`config.mk`:
```
export PLATFORM = ihp-sg13g2
export DESIGN_NAME = regfile_wr_arbiter
export DESIGN_NICKNAME = d
export VERILOG_FILES = /design/src/rtl/regfile_wr_arbiter.sv
export SDC_FILE = /design/constraint.sdc
export NUM_CORES = 1
export LEC_CHECK = 0
export ABC_CLOCK_PERIOD_IN_PS = 1000
export BUFFER_PORTS_ARGS = -buffer_cell sg13g2_buf_2
export CAP_MARGIN = 10
export CORE_UTILIZATION = 44
export CTS_CLUSTER_DIAMETER = 200
export CTS_CLUSTER_SIZE = 5
export DETAILED_ROUTE_END_ITERATION = 10
export PLACE_DENSITY = 0.78
export SETUP_SLACK_MARGIN = 0.5
export SLEW_MARGIN = 20
export SYNTH_ARGS = -nofsm -noshare
export SYNTH_HDL_FRONTEND = slang
export SYNTH_SLANG_ARGS = --single-unit
export TNS_END_PERCENT = 5
```
`constraint.sdc`:
```
create_clock -name clk -period 1 [get_ports clk]
set_input_delay 0 -clock clk [delete_from_list [all_inputs] [get_ports clk]]
set_output_delay 0 -clock clk [all_outputs]
set_load 0.05 [all_outputs]
```
`src/rtl/regfile_wr_arbiter.sv`:
```
// Round-robin arbiter sharing the register_file write port between the ALU (req0)
// and load (req1) writeback paths, with a registered output stage and RAW hazard flags.
module regfile_wr_arbiter #(
    parameter int DATA_WIDTH = 32,
    parameter int ADDR_WIDTH = 5,
    parameter int CNT_WIDTH  = 16
) (
    input  logic                  clk,
    input  logic                  rst,
    input  logic                  req0_valid,
    output logic                  req0_ready,
    input  logic [ADDR_WIDTH-1:0] req0_reg,
    input  logic [DATA_WIDTH-1:0] req0_data,
    input  logic                  req1_valid,
    output logic                  req1_ready,
    input  logic [ADDR_WIDTH-1:0] req1_reg,
    input  logic [DATA_WIDTH-1:0] req1_data,
    output logic                  wr_en,
    output logic [ADDR_WIDTH-1:0] wr_reg,
    output logic [DATA_WIDTH-1:0] wr_data,
    input  logic [ADDR_WIDTH-1:0] rd_reg_1,
    input  logic [ADDR_WIDTH-1:0] rd_reg_2,
    output logic                  hazard_1,
    output logic                  hazard_2,
    output logic [CNT_WIDTH-1:0]  x0_drop_cnt
);

    // Handshake: a write transfers when reqN_valid && reqN_ready at a rising edge;
    // ready is combinational, never high for both requesters, and low during reset.
    logic                  r_last_grant;
    logic                  r_wr_en;
    logic [ADDR_WIDTH-1:0] r_wr_reg;
    logic [DATA_WIDTH-1:0] r_wr_data;
    logic [CNT_WIDTH-1:0]  r_x0_cnt;

    logic                  w_grant0;
    logic                  w_grant1;
    logic                  w_xfer;
    logic [ADDR_WIDTH-1:0] w_acc_reg;
    logic [DATA_WIDTH-1:0] w_acc_data;
    logic                  w_acc_x0;
    logic                  w_wr_en;

    // On conflict the requester not granted last time wins; last_grant resets to 1.
    assign w_grant0   = !rst && req0_valid && (!req1_valid || r_last_grant);
    assign w_grant1   = !rst && req1_valid && (!req0_valid || !r_last_grant);
    assign w_xfer     = w_grant0 || w_grant1;
    assign w_acc_reg  = w_grant0 ? req0_reg  : req1_reg;
    assign w_acc_data = w_grant0 ? req0_data : req1_data;
    assign w_acc_x0   = (w_acc_reg == '0);

    always_ff @(posedge clk) begin
        if (rst) begin
            r_last_grant <= 1'b1;
            r_wr_en      <= 1'b0;
            r_wr_reg     <= '0;
            r_wr_data    <= '0;
            r_x0_cnt     <= '0;
        end else if (w_xfer) begin
            r_last_grant <= w_grant1;
            r_wr_en      <= !w_acc_x0;
            r_wr_reg     <= w_acc_reg;
            r_wr_data    <= w_acc_data;
            if (w_acc_x0 && (r_x0_cnt != '1)) begin
                r_x0_cnt <= r_x0_cnt + 1'b1;
            end
        end else begin
            r_wr_en <= 1'b0;
        end
    end

    // Gating with rst keeps an in-flight write from committing at the reset edge.
    assign w_wr_en = r_wr_en && !rst;

    assign req0_ready  = w_grant0;
    assign req1_ready  = w_grant1;
    assign wr_en       = w_wr_en;
    assign wr_reg      = r_wr_reg;
    assign wr_data     = r_wr_data;
    assign x0_drop_cnt = r_x0_cnt;
    assign hazard_1    = w_wr_en && (rd_reg_1 == r_wr_reg) && (rd_reg_1 != '0);
    assign hazard_2    = w_wr_en && (rd_reg_2 == r_wr_reg) && (rd_reg_2 != '0);

endmodule

```
==> reports/metrics.cfg, run 1 <==
[power]
p_total_uw=5137
intPower_uw=4038
power_density_nw_per_um2=520.6
vdd_ir_drop_max_uv=4429
p_switching_uw=1099
power_frac_comb_pct=20.1
p_clk_share_pct=18.1
power_frac_seq_pct=61.9
p_sw_share_pct=21.39
leakage_uw=0.2321

[clocking]
clkSinkCount=55
cts_root_buf=buf_4
numCtsBuffers=9
insertion_delay_ps=240
cts_tree=done
clock_path_buffers=2
cts.clk_slew.worst_paths_ps=60
htreeDepth=3

[detailed_routing]
vias_per_cell=6.167
wl_per_cell_um=31.24
drtIter0Drc=364
wl_um=20240
drc=0
drtAntennaViolNets=0
dr.pass1.iters=5
vias=3996

[grt]
grt_util_all_layers_pct=13.00
grt-ovfl-total=0
grt_max_degree=9
grt_pass1_vias=3993
grt_pass1_wl_um=30440
antenna_found_initial=0

[placed_design]
place_area_um2=7455
dp.cells=569
dp_hpwl_um=11740
port_buffers=145
gp_congestion=0.6085

[floorplanning]
start_util_pct=45.93
row_count=28
coreArea_um2=11580
nWellTaps=0
die_area_um2=21010
ios=146
die_h_um=145.0
die_w_um=145.0

[final_layout]
instances_no_fill=648
final_common_cell=buf_2
final_cell_mix=buf_2 (112), dlygate4sd3_1 (62), tiehi (55), buf_8 (51), dfrbpq_2 (48)
largest_register_ffs=32
n_fill_cell=357
diodes=0
fin_util_pct=85.20
seq_area_um2=2781
nets=731
drive_above_1_share_pct=39.81
multi_input_area_um2=2466
area_growth_pct=85.50
fin_area_um2=9869

[synthesis]
yosys_warnings=1
ys_seq_area_share_pct=50.66
post_synth_num_cell_types=32
avgSynthCellArea_um2=16.42
netlist_instances=324
synth_seq_cells=55
syn-cell-area_um2=5320

[setup_path]
r2r_slack_ps=-150
worstPathArrival_ps=1240
worstSetupEndpointType=register
criticalPathCategory=reg2reg
crit_path_max_fanout=5
cp-start-kind=register
cp.required_ps=1090

[sta]
clock-skew-final_ps=8.735
setup_violations=45
rsz0062_at_grt=yes
finalHoldViolCount=0
fmax_mhz=869.3
tightest_slew_ps=192.3
drv_fanout=0
setup_ws_ps=-150.4
finalMaxSlewViolations=0
layout_min_cycle_time_ps=1150
finalCritPeriodShare_pct=115.0
relSlewSlack_pct=92.33
tns_ps=-3762

[run]
max-cap-violations=0

[status]
status=finished with violations
violations=negative setup slack

[worst_hold_path]
hold_path.class=in2reg

[worst max-delay path, cell delays in order, from the launching register on]
cell,delay (ps)
dfrbpq_2,230
nand4_1,130
buf_2,110
nor3_1,110
and2_2,150
nand3_1,90
a221oi_1,170
[cell type report]
class	instances	share of cell area (%)
timing repair buffer	277	40.39
sequential	55	28.19
multi-input combinational	235	24.99
tie	55	4.045
clock buffer	15	1.765
inverter	10	0.5700
clock inverter	1	0.05516
[through the flow]
stage	hold slack, ps	setup WS (ps)
3_3_place_gp	176.3	-70.67
3_5_place_dp	178.3	-122.3
2_1_floorplan	110.4	-185.5
6_report	20.46	-150.4
4_1_cts	3.254	-106.3
5_1_grt	10.63	-248.9
[synth_stat cells, drive strengths merged]
library cell / number / share of area [%]
or2: 2 / 0.34
nor2b: 8 / 1.4
or3: 6 / 1.4
dfrbpq: 55 / 51
nor2: 21 / 2.9
mux2: 13 / 4.5
nand2b: 1 / 0.17
xor2: 2 / 0.55
and3: 1 / 0.24
nand4: 12 / 2.5
xnor2: 6 / 1.6
or4: 4 / 1.1
and4: 2 / 0.55
and2: 3 / 0.51
inv: 10 / 1.0
o21ai: 9 / 1.5
buf: 23 / 3.5
a221oi: 3 / 0.82
nor4: 7 / 1.4
nor3: 12 / 2.2
tiehi: 1 / 0.14
nand3b: 1 / 0.24
nand2: 36 / 4.9
a22oi: 32 / 6.5
nand3: 12 / 2.0
a21oi: 42 / 7.3
[power groups by stage]
stage               combinational, µW  clock [µW]  sequential (µW)
global route                     1080        1020             3180
global placement                  640           0             3170
CTS                               949         922             3170
finish                           1030         928             3180
detailed placement                655           0             3170
floorplan                         231           0             3310
[worst paths after layout]
check | startpoint | end | cells past startpoint
max reg2reg | x0_drop_cnt[9]$_SDFFE_PP0P_ | x0_drop_cnt[14]$_SDFFE_PP0P_ | 6
min reg2reg | wr_reg[2]$_SDFFE_PP0P_ | wr_reg[2]$_SDFFE_PP0P_ | 2
max | x0_drop_cnt[9]$_SDFFE_PP0P_ | x0_drop_cnt[14]$_SDFFE_PP0P_ | 6
min | rst | r_last_grant$_SDFFE_PP1P_ | 2
[per-layer routing]
layer / global-route usage, % / share of wire (%) / routed length, µm
Metal3: 17.55 / 38 / 7769
Metal5: 0 / 0.32 / 64
Metal4: 1.746 / 11 / 2141
Metal2: 35.20 / 51 / 10270
[kinds of logic (layout without fill, tap and decap cells)]
family | after synthesis | in the layout | share of synthesized area (%)
muxes | 13 | 13 | 4.469
xor gates and xnor gates | 8 | 8 | 2.183
AOI/OAI and AO/OA | 86 | 86 | 16.15
other | 1 | 55 | 0.1365
and+or+nand+nor | 128 | 128 | 21.90
buffers and inverters | 33 | 303 | 4.503
DFF | 55 | 55 | 50.66
[what timing repair did]
item                       4_1_cts  5_1_grt
resized for setup              166       24
pin swaps                       12        9
setup buffers                    1        0
hold endpoints to repair        32        0
setup endpoints to repair      113      113
hold buffers                    62        0
Note: power is estimated with default switching activity, not from simulation.
==> inputs of run 2 (changes only) <==
--- a/config.mk
+++ b/config.mk
@@ -5,14 +5,14 @@
 export SDC_FILE = /design/constraint.sdc
 export NUM_CORES = 1
 export LEC_CHECK = 0
-export ABC_CLOCK_PERIOD_IN_PS = 1000
+export ABC_CLOCK_PERIOD_IN_PS = 1100
 export BUFFER_PORTS_ARGS = -buffer_cell sg13g2_buf_2
 export CAP_MARGIN = 10
-export CORE_UTILIZATION = 44
+export CORE_UTILIZATION = 45
 export CTS_CLUSTER_DIAMETER = 200
 export CTS_CLUSTER_SIZE = 5
 export DETAILED_ROUTE_END_ITERATION = 10
-export PLACE_DENSITY = 0.78
+export PLACE_DENSITY = 0.76
 export SETUP_SLACK_MARGIN = 0.5
 export SLEW_MARGIN = 20
 export SYNTH_ARGS = -nofsm -noshare
==> constraint.sdc (replaced) <==
create_clock -name clk -period 1.1 [get_ports clk]
set_input_delay 0 -clock clk [delete_from_list [all_inputs] [get_ports clk]]
set_output_delay 0 -clock clk [all_outputs]
set_load 0.05 [all_outputs]
==> run 2 against run 1 <==
  * The run still ends with negative setup slack unresolved
  * Highest routed layer unchanged
  * Critical endpoint is now x0_drop_cnt[12]$_SDFFE_PP0P_
  * Clock power is 5.5% lower
  * Largest power group unchanged
  * Sequential share of layout area is 0.30 points lower
  * Global-route usage is 1.2 points lower
  * First-iteration DRC count is 57% higher
  * Largest cell class unchanged
  * Die area is 1.7% lower
==> reports/metrics.cfg, run 2 (synthesized netlist as in run 1, its figures left out) <==
[setup_path]
crit_path_max_incr_delay_ps=190
crit_slowest_cell=dfrbpq_2
cp.required_ps=1210
critPathTopFamily=simple AND/OR/NAND/NOR gates
criticalPathCategory=reg2reg
path_cells=nand4_1 -> buf_4 -> nor2_2 -> nand4_1 -> buf_2 -> buf_2 -> nand3b_1 -> nand3_1
path_buf_inv=3
cp-start-kind=register
worstSetupEndpointType=register
reg2reg_depth=8
reg2reg_from=x0_drop_cnt[3]$_SDFFE_PP0P_
r2r_end=x0_drop_cnt[12]$_SDFFE_PP0P_
worstPathArrival_ps=1360
crit_path_max_fanout=3
r2r_slack_ps=-150

[grt]
grt.metal3_usage_pct=16.06
grt_max_degree=9
grt_pass1_vias=3764
grt-busiest-layer=Metal2
grt_pass1_wl_um=26700
grt_util_all_layers_pct=11.78
grt-ovfl-total=0
use_metal2_pct=31.60
antenna_found_initial=0
grt_util_metal4_pct=1.448

[sta]
layout_min_cycle_time_ps=1245
holdWs_ps=19.30
finalHoldViolCount=0
tightest_slew_ps=285.9
fmax_mhz=803.0
relSlewSlack_pct=88.60
setup_ws_ps=-145.4
tns_ps=-858.3
finalMaxSlewViolations=0
rsz0062_at_grt=yes
clock-skew-final_ps=9.092
finalCritPeriodShare_pct=113.2
setup_violations=16
drv_fanout=0

[power]
power_density_nw_per_um2=480.7
p_total_uw=4782
leakage_uw=0.2225
vdd_ir_drop_max_uv=8256

[status]
violations=negative setup slack
status=finished with violations

[floorplanning]
nWellTaps=0
die_h_um=143.7
start_util_pct=46.54
die_w_um=143.7
coreArea_um2=11430
ios=146
row_count=28
die_area_um2=20660

[final_layout]
diodes=0
final_cell_mix=buf_2 (115), dlygate4sd3_1 (56), tiehi (55), buf_1 (44), dfrbpq_2 (44)
largest_register_ffs=32
final_common_cell=buf_2
drive_above_1_share_pct=48.28
area_growth_pct=87.01
nets=723

[clocking]
cts.clk_slew.worst_paths_ps=60
htreeDepth=3
numCtsBuffers=9
cts_root_buf=buf_4
clock_path_buffers=2
insertion_delay_ps=250
cts_tree=done
clkSinkCount=55

[detailed_routing]
vias_per_cell=6.534
dr.pass1.iters=5
drtIter0Drc=570
metal4_length_um=3171
metal2_length_um=10930
wl_metal3_um=8783
wl_um=22920
drc=0
drtAntennaViolNets=0
vias=4182
wl_per_cell_um=35.82

[placed_design]
gp_congestion=0.5915
dp_hpwl_um=11570
port_buffers=145
pre_cts_ws_ps=-64.42

[worst_hold_path]
min_to=wr_data[1]$_SDFFE_PP0P_
hold_path.class=in2reg
holdPathStages=3
min-delay-start=req1_data[1]

[run]
max-cap-violations=0

## run 2: changes by cell type in the layout (fill, tap and decap cells not counted), moves of 2 or more
cell	before	now
buf_8	51	43
dfrbpq_2	48	44
nor2_1	19	15
dlygate4sd3_1	62	56
a21oi_1	37	12
buf_2	112	115
a21oi_2	5	30
buf_1	40	44
dfrbpq_1	7	11
nand2_2	1	33
nor2_2	2	6
buf_4	19	16
buf_16	8	10
nand2_1	35	3
## run 2: cell type report
type,instances,area [µm²]
Clock buffer,15,174.2
Sequential cell,55,2774
Tie cell,55,399.2
Multi-Input combinational cell,235,2736
Timing Repair Buffer,269,3803
Fill cell,303,1482
Inverter,10,56.25
Clock inverter,1,5.443
## run 2: worst max path at each step
stage | start | end | depth (start not counted)
finish | x0_drop_cnt[3]$_SDFFE_PP0P_ | x0_drop_cnt[12]$_SDFFE_PP0P_ | 8
global route | x0_drop_cnt[3]$_SDFFE_PP0P_ | x0_drop_cnt[12]$_SDFFE_PP0P_ | 8
CTS | r_last_grant$_SDFFE_PP1P_ | x0_drop_cnt[13]$_SDFFE_PP0P_ | 5
detailed placement | x0_drop_cnt[7]$_SDFFE_PP0P_ | x0_drop_cnt[13]$_SDFFE_PP0P_ | 5
global placement | x0_drop_cnt[7]$_SDFFE_PP0P_ | x0_drop_cnt[13]$_SDFFE_PP0P_ | 5
floorplan | x0_drop_cnt[4]$_SDFFE_PP0P_ | x0_drop_cnt[13]$_SDFFE_PP0P_ | 5
## run 2: tightest hold or removal path: cells and delay by family
kind,cells,cell delay (ps)
buffers and inverters,1,70
AOI/OAI and AO/OA,2,160
## run 2: metal layers
layer / vias to the layer above / share of wire, %
Metal2: 1993 / 48
Metal4: 12 / 14
Metal3: 389 / 38
Metal1: 1788 / -
Metal5: - / 0.19
## run 2: per-stage QoR
step	cells	area, µm²	utilization (%)
after detailed placement	557	7374	64.51
after global placement	557	7374	64.51
after floorplan	378	5759	-
final	640	9948	87.03
after global routing	640	9948	87.03
after CTS	634	8989	78.63
## run 2: report_power, final
part	internal (µW)	switching (µW)
logic	506	512
registers	2820	68.9
clock network	367	509
total	3690	1090
## run 2: what timing repair did
item,in CTS,in global routing
hold buffers,55,1
pin swaps,51,30
resized for setup,82,148
setup buffers,6,5
hold endpoints to repair,33,1
endpoints found under the setup margin,87,113
==> inputs of run 3 (changes only) <==
--- a/config.mk
+++ b/config.mk
@@ -8,6 +8,7 @@
 export ABC_CLOCK_PERIOD_IN_PS = 1100
 export BUFFER_PORTS_ARGS = -buffer_cell sg13g2_buf_2
 export CAP_MARGIN = 10
+export CORE_ASPECT_RATIO = 1.4
 export CORE_UTILIZATION = 45
 export CTS_CLUSTER_DIAMETER = 200
 export CTS_CLUSTER_SIZE = 5
==> run 3 against run 2 <==
  * The run still ends with negative setup slack unresolved
  * Core utilization down 1.6 points
  * Critical path depth decreased by 1
  * Power is 3.9% lower
  * Flip-flop and latch count is the same
  * Die area is 0.52% higher
  * Critical path type unchanged
  * Largest power group unchanged
==> reports/metrics.cfg, run 3 (synthesized netlist as in run 1, its figures left out) <==
[grt]
grt_pass1_vias=3805
grt-ovfl-total=0
grt_util_all_layers_pct=12.72
antenna_found_initial=0
grt_max_degree=9
grt_pass1_wl_um=28560

[detailed_routing]
drtIter0Drc=414
vias_per_cell=6.324
vias=4098
drtAntennaViolNets=0
wl_um=21710
drc=0
dr.pass1.iters=5
wl_per_cell_um=33.50

[sta]
clock-skew-final_ps=4.534
tightest_slew_ps=280.8
layout_min_cycle_time_ps=1208
drv_fanout=0
setup_violations=18
finalHoldViolCount=0
relSlewSlack_pct=88.80
rsz0062_at_grt=yes
finalMaxSlewViolations=0
setup_ws_ps=-107.6
finalCritPeriodShare_pct=109.8
fmax_mhz=828.1

[setup_path]
worstSetupEndpointType=register
crit_slowest_cell=dfrbpq_2
cp-start-kind=register
worstPathArrival_ps=1330
criticalPathCategory=reg2reg
cp.required_ps=1220
crit_path_max_fanout=3
crit_path_max_incr_delay_ps=200
path_cells=nand4_1 -> buf_4 -> nor2_2 -> buf_2 -> nand3_1 -> nor3_2 -> mux2_1

[power]
power_density_nw_per_um2=472.8
leakage_uw=0.2208
p_total_uw=4597
vdd_ir_drop_max_uv=3870

[clocking]
clkSinkCount=55
insertion_delay_ps=230
numCtsBuffers=9
cts.clk_slew.worst_paths_ps=60
htreeDepth=3
clock_path_buffers=2
cts_root_buf=buf_4
cts_tree=done

[status]
status=finished with violations
violations=negative setup slack

[floorplanning]
die_h_um=163.7
coreArea_um2=11380
ios=146
die_area_um2=20770
row_count=33
nWellTaps=0
start_util_pct=46.76
die_w_um=126.9

[final_layout]
final_cell_mix=buf_2 (131), dlygate4sd3_1 (63), tiehi (55), buf_1 (38), dfrbpq_1 (36)
fin_util_pct=85.47
area_growth_pct=82.78
drive_above_1_share_pct=40.59
largest_register_ffs=32
nets=731
final_common_cell=buf_2
diodes=0
n_fill_cell=345

[run]
max-cap-violations=0

[placed_design]
dp_hpwl_um=11500
port_buffers=145
gp_congestion=0.5792

[worst_hold_path]
hold_path.class=in2reg

[run 3: routing by layer]
| layer | up-vias | track usage, % | routed length, µm |
|---|---|---|---|
| Metal2 | 1936 | 36.18 | 11510 |
| Metal4 | 10 | 1.962 | 2692 |
| Metal1 | 1808 | - | - |
| Metal5 | - | 0 | 17 |
| Metal3 | 344 | 15.54 | 7487 |
[run 3: repair_timing]
action	4_1_cts	5_1_grt
cloned	0	0
pin swaps	10	29
resized for setup	87	77
setup endpoints to repair	86	112
setup buffers	1	7
hold buffers	63	0
hold endpoints to repair	32	0
[run 3: metrics by stage]
step | instances | setup TNS [ps] | setup slack [ps] | instance area, µm² | hold WS [ps]
final | 648 | -930.8 | -107.6 | 9723 | 37.92
after global routing | 648 | -2421 | -191.1 | 9723 | 19.68
after CTS | 641 | -83.86 | -30.87 | 9237 | 5.050
after detailed placement | 561 | -402.5 | -56.96 | 7372 | 179.0
after global placement | 560 | 0 | 19.09 | 7365 | 175.8
after floorplan | 378 | -348.5 | -85.45 | 5759 | 110.4
[run 3: worst paths after layout]
kind | slack (ps) | startpoint | cells past startpoint | endpoint
worst max-delay path | -110 | x0_drop_cnt[7]$_SDFFE_PP0P_ | 7 | x0_drop_cnt[11]$_SDFFE_PP0P_
worst min-delay path | 40 | rst | 2 | r_last_grant$_SDFFE_PP1P_
worst max register to register | -110 | x0_drop_cnt[7]$_SDFFE_PP0P_ | 7 | x0_drop_cnt[11]$_SDFFE_PP0P_
worst min register to register | 350 | wr_data[27]$_SDFFE_PP0P_ | 2 | wr_data[27]$_SDFFE_PP0P_
[run 3: layout make-up]
type	instances	area, µm²	share of cell area, %
Clock buffer	15	174.2	1.791
Clock inverter	1	5.443	0.05598
Inverter	10	56.25	0.5785
Multi-Input combinational cell	235	2604	26.78
Sequential cell	55	2729	28.06
Tie cell	55	399.2	4.105
Timing Repair Buffer	277	3756	38.63
[run 3: power breakdown]
part | switching, µW | internal (µW)
sequential | 54.3 | 2800
clock | 471 | 367
combinational | 486 | 416
total | 1010 | 3590
[run 3: critical path, delay by kind of cell, from the launching register on]
family / cells / cell delay, ps
simple gates: 4 / 490
mux: 1 / 190
flops: 1 / 200
buf+inv: 2 / 220
